## src/rtl/pixel_frame_capture_if.sv

```systemverilog
// Line-capture bus: sample inputs, host read port and line status.
// PIXEL_SUM_EN adds the per-line sum outputs.
interface pixel_frame_capture_if #(
   parameter int DATA_W = 12,
   parameter int IDX_W  = 7
);
   logic              frame_start;
   logic [DATA_W-1:0] pdata1;
   logic [DATA_W-1:0] pdata2;
   logic              clr_overrun;
   logic              rd_en;
   logic [IDX_W-1:0]  rd_addr;
   logic [DATA_W-1:0] rd_data1;
   logic [DATA_W-1:0] rd_data2;
   logic              rd_valid;
   logic              busy;
   logic              frame_done;
   logic [DATA_W-1:0] peak_val1;
   logic [DATA_W-1:0] peak_val2;
   logic [IDX_W-1:0]  peak_idx1;
   logic [IDX_W-1:0]  peak_idx2;
   logic              overrun;
`ifdef PIXEL_SUM_EN
   logic [DATA_W+IDX_W-1:0] sum1;
   logic [DATA_W+IDX_W-1:0] sum2;
`endif

   modport master (
`ifdef PIXEL_SUM_EN
      input  sum1, sum2,
`endif
      output frame_start, pdata1, pdata2,
      output clr_overrun, rd_en, rd_addr,
      input  rd_data1, rd_data2, rd_valid,
      input  busy, frame_done, overrun,
      input  peak_val1, peak_val2,
      input  peak_idx1, peak_idx2
   );

   modport slave (
`ifdef PIXEL_SUM_EN
      output sum1, sum2,
`endif
      input  frame_start, pdata1, pdata2,
      input  clr_overrun, rd_en, rd_addr,
      output rd_data1, rd_data2, rd_valid,
      output busy, frame_done, overrun,
      output peak_val1, peak_val2,
      output peak_idx1, peak_idx2
   );
endinterface

```

## src/rtl/pixel_frame_capture.sv

```systemverilog
// Dual-channel line capture with peak tracking and registered readback.
// Optional PIXEL_SUM_EN adds per-line sample sums.
module pixel_frame_capture #(
   parameter int NUM_PIXELS = 128,
   parameter int IDX_W      = 7,
   parameter int DATA_W     = 12,
   parameter int SKIP       = 2
) (
   input  logic sensor_clk,
   input  logic reset,
   pixel_frame_capture_if.slave bus
);

   typedef enum logic [1:0] {
      IDLE, DELAY, CAPTURE, DONE
   } state_t;

   localparam logic [3:0] DLY0 =
      4'(SKIP > 0 ? SKIP - 1 : 0);
   localparam logic [IDX_W-1:0] LAST =
      IDX_W'(NUM_PIXELS - 1);
   localparam logic [IDX_W:0] NPX =
      (IDX_W+1)'(NUM_PIXELS);

   state_t state, state_nxt;
   logic [3:0] dly;
   logic [IDX_W-1:0] pix_cnt;
   logic [DATA_W-1:0] max1, max2, nmax1, nmax2;
   logic [IDX_W-1:0] mi1, mi2, nmi1, nmi2;
   logic cap, last, idle, oob;

   logic [DATA_W-1:0] mem1 [2**IDX_W];
   logic [DATA_W-1:0] mem2 [2**IDX_W];

   assign idle = (state == IDLE);
   assign cap  = (state == CAPTURE);
   assign last = cap && (pix_cnt == LAST);
   assign oob  = ({1'b0, bus.rd_addr} >= NPX);

   assign bus.busy =
      (state == DELAY) || (state == CAPTURE);
   assign bus.frame_done = (state == DONE);

   always_ff @(posedge sensor_clk or posedge reset) begin
      if (reset) state <= IDLE;
      else       state <= state_nxt;
   end

   always_comb begin
      state_nxt = state;
      unique case (state)
         IDLE:
            if (bus.frame_start)
               state_nxt = (SKIP == 0) ? CAPTURE : DELAY;
         DELAY:
            if (dly == 4'd0) state_nxt = CAPTURE;
         CAPTURE:
            if (last) state_nxt = DONE;
         DONE:
            state_nxt = IDLE;
         default:
            state_nxt = IDLE;
      endcase
   end

   // pixel 0 always loads; later only a strictly larger sample wins
   always_comb begin
      nmax1 = max1;
      nmi1  = mi1;
      nmax2 = max2;
      nmi2  = mi2;
      if (pix_cnt == '0 || bus.pdata1 > max1) begin
         nmax1 = bus.pdata1;
         nmi1  = pix_cnt;
      end
      if (pix_cnt == '0 || bus.pdata2 > max2) begin
         nmax2 = bus.pdata2;
         nmi2  = pix_cnt;
      end
   end

   always_ff @(posedge sensor_clk or posedge reset) begin
      if (reset) begin
         dly           <= '0;
         pix_cnt       <= '0;
         max1          <= '0;
         max2          <= '0;
         mi1           <= '0;
         mi2           <= '0;
         bus.peak_val1 <= '0;
         bus.peak_val2 <= '0;
         bus.peak_idx1 <= '0;
         bus.peak_idx2 <= '0;
      end else begin
         if (idle && bus.frame_start)
            dly <= DLY0;
         else if (state == DELAY)
            dly <= dly - 4'd1;
         if (cap) begin
            pix_cnt <= last ? '0 : pix_cnt + 1'b1;
            max1    <= nmax1;
            max2    <= nmax2;
            mi1     <= nmi1;
            mi2     <= nmi2;
         end
         if (last) begin
            bus.peak_val1 <= nmax1;
            bus.peak_val2 <= nmax2;
            bus.peak_idx1 <= nmi1;
            bus.peak_idx2 <= nmi2;
         end
      end
   end

   always_ff @(posedge sensor_clk or posedge reset) begin
      if (reset)
         bus.overrun <= 1'b0;
      else if (bus.frame_start && !idle)
         bus.overrun <= 1'b1;
      else if (bus.clr_overrun)
         bus.overrun <= 1'b0;
   end

   always_ff @(posedge sensor_clk) begin
      if (cap) begin
         mem1[pix_cnt] <= bus.pdata1;
         mem2[pix_cnt] <= bus.pdata2;
      end
   end

   always_ff @(posedge sensor_clk or posedge reset) begin
      if (reset) begin
         bus.rd_valid <= 1'b0;
         bus.rd_data1 <= '0;
         bus.rd_data2 <= '0;
      end else begin
         bus.rd_valid <= bus.rd_en && idle;
         if (bus.rd_en && idle) begin
            bus.rd_data1 <= oob ? '0 : mem1[bus.rd_addr];
            bus.rd_data2 <= oob ? '0 : mem2[bus.rd_addr];
         end
      end
   end

`ifdef PIXEL_SUM_EN
   localparam int SUM_W = DATA_W + IDX_W;
   logic [SUM_W-1:0] acc1, acc2, nacc1, nacc2;

   assign nacc1 = (pix_cnt == '0 ? '0 : acc1)
                + SUM_W'(bus.pdata1);
   assign nacc2 = (pix_cnt == '0 ? '0 : acc2)
                + SUM_W'(bus.pdata2);

   always_ff @(posedge sensor_clk or posedge reset) begin
      if (reset) begin
         acc1     <= '0;
         acc2     <= '0;
         bus.sum1 <= '0;
         bus.sum2 <= '0;
      end else begin
         if (cap) begin
            acc1 <= nacc1;
            acc2 <= nacc2;
         end
         if (last) begin
            bus.sum1 <= nacc1;
            bus.sum2 <= nacc2;
         end
      end
   end
`else
   // no line sums in this build
`endif

endmodule

```

## src/flat_wrapper.sv

```systemverilog
// flat-port wrapper written by rule: the top's interface ports become plain ports
module pixel_frame_capture_flat 
#(
   parameter int NUM_PIXELS = 128,
   parameter int IDX_W      = 7,
   parameter int DATA_W     = 12,
   parameter int SKIP       = 2
)
  (sensor_clk, reset, bus_frame_start, bus_pdata1, bus_pdata2, bus_clr_overrun, bus_rd_en, bus_rd_addr, bus_rd_data1, bus_rd_data2, bus_rd_valid, bus_busy, bus_frame_done, bus_overrun, bus_peak_val1, bus_peak_val2, bus_peak_idx1, bus_peak_idx2);
  pixel_frame_capture_if #(.DATA_W(DATA_W), .IDX_W(IDX_W)) bus_i ();
  input  logic sensor_clk;
  input  logic reset;
  input wire logic [$bits(bus_i.frame_start)-1:0] bus_frame_start;
  input wire logic [$bits(bus_i.pdata1)-1:0] bus_pdata1;
  input wire logic [$bits(bus_i.pdata2)-1:0] bus_pdata2;
  input wire logic [$bits(bus_i.clr_overrun)-1:0] bus_clr_overrun;
  input wire logic [$bits(bus_i.rd_en)-1:0] bus_rd_en;
  input wire logic [$bits(bus_i.rd_addr)-1:0] bus_rd_addr;
  output wire logic [$bits(bus_i.rd_data1)-1:0] bus_rd_data1;
  output wire logic [$bits(bus_i.rd_data2)-1:0] bus_rd_data2;
  output wire logic [$bits(bus_i.rd_valid)-1:0] bus_rd_valid;
  output wire logic [$bits(bus_i.busy)-1:0] bus_busy;
  output wire logic [$bits(bus_i.frame_done)-1:0] bus_frame_done;
  output wire logic [$bits(bus_i.overrun)-1:0] bus_overrun;
  output wire logic [$bits(bus_i.peak_val1)-1:0] bus_peak_val1;
  output wire logic [$bits(bus_i.peak_val2)-1:0] bus_peak_val2;
  output wire logic [$bits(bus_i.peak_idx1)-1:0] bus_peak_idx1;
  output wire logic [$bits(bus_i.peak_idx2)-1:0] bus_peak_idx2;
  assign bus_i.frame_start = bus_frame_start;
  assign bus_i.pdata1 = bus_pdata1;
  assign bus_i.pdata2 = bus_pdata2;
  assign bus_i.clr_overrun = bus_clr_overrun;
  assign bus_i.rd_en = bus_rd_en;
  assign bus_i.rd_addr = bus_rd_addr;
  assign bus_rd_data1 = bus_i.rd_data1;
  assign bus_rd_data2 = bus_i.rd_data2;
  assign bus_rd_valid = bus_i.rd_valid;
  assign bus_busy = bus_i.busy;
  assign bus_frame_done = bus_i.frame_done;
  assign bus_overrun = bus_i.overrun;
  assign bus_peak_val1 = bus_i.peak_val1;
  assign bus_peak_val2 = bus_i.peak_val2;
  assign bus_peak_idx1 = bus_i.peak_idx1;
  assign bus_peak_idx2 = bus_i.peak_idx2;
  pixel_frame_capture #(.NUM_PIXELS(NUM_PIXELS), .IDX_W(IDX_W), .DATA_W(DATA_W), .SKIP(SKIP)) u_core (.sensor_clk(sensor_clk), .reset(reset), .bus(bus_i));
endmodule
```

## config.mk

```make
export PLATFORM = ihp-sg13g2
export DESIGN_NAME = pixel_frame_capture_flat
export DESIGN_NICKNAME = d
export VERILOG_FILES = /design/src/rtl/pixel_frame_capture_if.sv /design/src/rtl/pixel_frame_capture.sv /design/src/flat_wrapper.sv
export SDC_FILE = /design/constraint.sdc
export NUM_CORES = 2
export LEC_CHECK = 0
export BUFFER_PORTS_ARGS = -buffer_cell sg13g2_buf_1
export CORE_UTILIZATION = 67
export DETAILED_ROUTE_END_ITERATION = 16
export PLACE_DENSITY_LB_ADDON = 0.15
export SETUP_SLACK_MARGIN = 0.5
export SLEW_MARGIN = 20
export SYNTH_ARGS = -nofsm -noshare
export SYNTH_HDL_FRONTEND = slang
export SYNTH_SLANG_ARGS = --single-unit
```

## constraint.sdc

```tcl
create_clock -name sensor_clk -period 4.97 [get_ports sensor_clk]
set_input_delay 1.491 -clock sensor_clk [delete_from_list [all_inputs] [get_ports sensor_clk]]
set_output_delay 1.491 -clock sensor_clk [all_outputs]
set_load 0.03 [all_outputs]
```

==> results summary <==
Setup slack on the worst reg-to-reg path comes out at 1.45 ns. The relative slew slack is 55.3%. The total number of tap cells came out at 0. The worst setup path is captured at a flip-flop.

Following the worst setup path forward leads to its endpoint at u_core.bus.rd_data2[7]$_DFFE_PP0P_. The hold violation total from the final report came out at 0. The slowest stage of the critical path belongs to the cell sg13g2_buf_1.

The number of global-route vias before repair is 95900. The largest net degree at the start of global routing is 17. The post-route clock period utilization came out at 81.8%.

The area overhead of the layout relative to synthesis is 17.0%. The layout has about 13000 filler cells. In this run the remaining antenna-violating nets after routing total 0.

The minimum clock period after layout is just over 4 ns. The type of the most critical hold path is reg2reg. The number of buffers created by CTS is between 400 and 500. The total routing resource utilization after global routing came out at 16.9%. The fraction of the core area covered by cells at the end of the flow is between 70% and 80%. The leakage component of the power is between 7000 and 8000 nW. The final setup violation count is 0. The vertical die dimension is ~670 um. The first global-routing pass estimated around 860000 um of wire.

STA classifies the critical path startpoint as an input pin. The capture instance of the worst register-to-register path is u_core.bus.peak_idx1[2]$_DFFE_PP0P_. The number of gates resized after cts came out at 0. The post-cts hold buffer count came out at 0. The detailed-placement wirelength estimate is around 460000 um.

The count of cells along the worst register-to-register path came out at 10. Between clock sinks in the finished design, the worst skew comes to 0.0185 ns. The routed wire length is roughly 600000 um. The placed instances occupy a cell area of between 200000 and 300000 um2. The startpoint identified for the worst register-to-register timing path is u_core.state[1]$_DFFE_PP0P_. The violation count after the first detailed-route iteration is 6663. The worst hold path begins at u_core.mem2[6][2]$_DFFE_PP_. The final setup TNS came out at 0 ns. The core footprint is 400000 um2. The clock tree root buffer cell is sg13g2_buf_16. In this run the deepest clock path goes through 4 buffers. The final estimated routing congestion in global placement is approximately 0.54. The Metal2 track demand over resource in global routing came out at 39.4%.

The number of gates on the worst path with buffers counted is 11. The critical path arrival is 4.42 ns. The post-layout total power is roughly 0.062 W. The number of max-fanout violations in the final report is 3. Traced cell by cell, the critical path runs through buf_1 -> buf_4 -> buf_8 -> buf_2 -> buf_2 -> mux4_1 -> mux4_1 -> a22oi_1 -> a21oi_1 -> a21oi_1 -> nand2_1. The clock drives 3187 sinks. The number of H-tree levels came out at 6. In this run, synthesis produced a sequential element count of approximately 3200. Summing all non-filler instances in the final layout gives an area of 315000 um2.

At the placement stage, the worst setup path has a slack of 0.509 ns. The CTS clock-pin slew for the worst setup and hold paths is about 0.030 ns. The maximum clock frequency is roughly 250 MHz. Port buffering added 101 buffers. The total number of vias is between 90000 and 100k. In the routed design, unresolved DRC markers number 0. The TritonCTS clock tree is built.

The routed length per instance came out at 44.4 um. The number of buffers and inverters on the critical path came out at 5. After synthesis, the netlist uses 39 different library cells. The portion of the post-synthesis area used by sequential elements is 58.0%. The cell area power density came out at roughly 200 nW/um2. Row generation in the floorplan step produced roughly 170 rows.

At the end of the flow, the number of nets in the layout was approximately 14000. The number of antenna violations at the first check in global routing is 12. Setup repair after global routing left no endpoint under its margin.

Global routing finished with a remaining overflow of 0. The checks that failed: max-fanout violations. The average instance area after synthesis is around 28 um2.

The slack of the critical path came out at between 0.9 and 1 ns. The Metal4 layer usage reported by global route is under 10%. The number of max-slew violations in the final report came out at 0.

The post-CTS setup repair buffer count came out at 0. The max-capacitance violation count came out at 0. The Metal3 demand-to-capacity share in global routing came out at 27.4%. The insertion delay of the later-clocked pin in the worst-skew pair is between 0.4 and 0.5 ns. Tracing the worst setup path back leads to its startpoint at bus_rd_addr[2]. In the synthesized netlist the dominant register cell turns out to be sg13g2_dfrbpq_1. just over 100 I/O pins were placed. The die boundary width is 669 um.

The share of cells above drive strength 1 is 4.98%. The peak ir drop on the vdd network is about 0.0033 V. The synthesized netlist cell count is ~9600. The slew at the pin with the worst max-slew slack came out at between 1 and 1.5 ns. The run finished, with violations left. In the routed layout, each cell is associated on average with a via count of 6.72. The most congested layer reported by global routing is Metal2.

The effective utilization at floorplan is roughly two thirds. For the worst setup path, the data required time is 5.32 ns. The area of the die came out at 447000 um2.

Counting instances, the worst hold path has a depth of 2. The worst setup path is of the in2reg kind. The number of warning messages in the yosys log came out at 1.

The kind of cell with the highest combined delay along the critical path is buffers and inverters. The stage delay of the slowest cell on the critical path is around 0.45 ns. The number of iterations in the first detailed-routing pass came out at 5. The post-synthesis instance area came out at approximately 270000 um2. Along the worst path, the maximum fanout reaches 8.
Yosys cell counts, types with 36 or more instances:
cell	instances	share of area (%)
sg13g2_nor2b_1	36	0.12
sg13g2_a22oi_1	86	0.35
sg13g2_buf_1	427	1.2
sg13g2_a21oi_1	63	0.21
sg13g2_nand2b_1	95	0.32
sg13g2_buf_2	347	1.2
sg13g2_inv_1	40	0.081
sg13g2_mux4_1	859	12
sg13g2_and2_1	39	0.13
sg13g2_o21ai_1	258	0.87
sg13g2_buf_4	324	1.7
sg13g2_dfrbpq_1	3187	58
sg13g2_nor2_1	122	0.33
sg13g2_nand3_1	51	0.17
sg13g2_mux2_1	3114	21
sg13g2_nand2_1	346	0.93
metal layers:
layer | up-vias | wire [um]
Metal4 | 148 | 33500
Metal1 | 43500 | -
Metal3 | 3069 | 268000
Metal5 | - | 3860
Metal2 | 44700 | 299000
worst min-delay path: cells and delay by family (launching register included):
family,cells,cell delay (ns)
and+or+nand+nor,1,0.03
DFF,1,0.17
AOI/OAI and AO/OA,1,0.04
power by group:
group          internal, W  switching [W]
Clock               0.0154        0.00784
Sequential          0.0351       0.000431
Combinational      0.00177        0.00197
Total               0.0522         0.0102
sequential cells by signal, indices dropped and copies added, names as in the netlist, 12 cells and up:
register and cells:
u_core.mem1 1536, u_core.mem2 1536, u_core.bus.peak_val1 12, u_core.bus.peak_val2 12, u_core.bus.rd_data1 12, u_core.bus.rd_data2 12, u_core.max1 12, u_core.max2 12
layout make-up:
type,instances,area (um2),share of cell area [%]
inverters,42,232,0.0738
clock buffers,526,23900,7.58
diodes,7,38.1,0.0121
repair buffers,1544,11700,3.72
tie cells,3072,22300,7.08
multi-input cells,5236,101000,31.9
flip-flops and latches,3187,156000,49.6
metrics by stage:
step / cells / hold slack, ns
floorplan: 12700 / 0.262
global placement: 13100 / 0.271
detailed placement: 13100 / 0.276
CTS: 13600 / 0.282
global route: 13600 / 0.293
finish: 13600 / 0.281
cell families (layout without fill, tap and decap cells):
group,Yosys count,in the layout,synth area share [%]
multiplexers,3973,3973,33.2
flip-flops,3187,3187,58.0
buffers and inverters,1182,2112,4.58
AND/OR/NAND/NOR,782,782,2.40
AO/OA/AOI/OAI,460,460,1.70
XOR/XNOR,21,21,0.113
other,1,3079,0.00270
cell usage in the layout (no fill, tap or decap), types with 18 or more instances in the layout:
cell type / n
sg13g2_buf_1: 1408
sg13g2_a21o_1: 20
sg13g2_a221oi_1: 31
sg13g2_a22oi_1: 86
sg13g2_nor3_1: 29
sg13g2_o21ai_1: 258
sg13g2_nand3_1: 51
sg13g2_a21oi_1: 63
sg13g2_buf_2: 106
sg13g2_and2_1: 39
sg13g2_inv_1: 40
sg13g2_nand2b_1: 95
sg13g2_nand2_1: 346
sg13g2_tiehi: 3072
sg13g2_buf_16: 526
sg13g2_dfrbpq_1: 3187
sg13g2_buf_4: 18
sg13g2_nor2b_1: 36
sg13g2_mux2_1: 3114
sg13g2_nor2_1: 122
sg13g2_mux4_1: 859
worst min-delay path by stage:
stage,end,slack (ns)
6_report,u_core.mem2[6][2]$_DFFE_PP_,0.28
5_1_grt,u_core.mem1[35][2]$_DFFE_PP_,0.29
4_1_cts,u_core.mem2[6][2]$_DFFE_PP_,0.28
3_5_place_dp,u_core.mem2[6][2]$_DFFE_PP_,0.28
3_3_place_gp,u_core.mem1[52][2]$_DFFE_PP_,0.27
2_1_floorplan,u_core.mem1[127][2]$_DFFE_PP_,0.26
No activity file was read; power rests on OpenSTA's default activity.
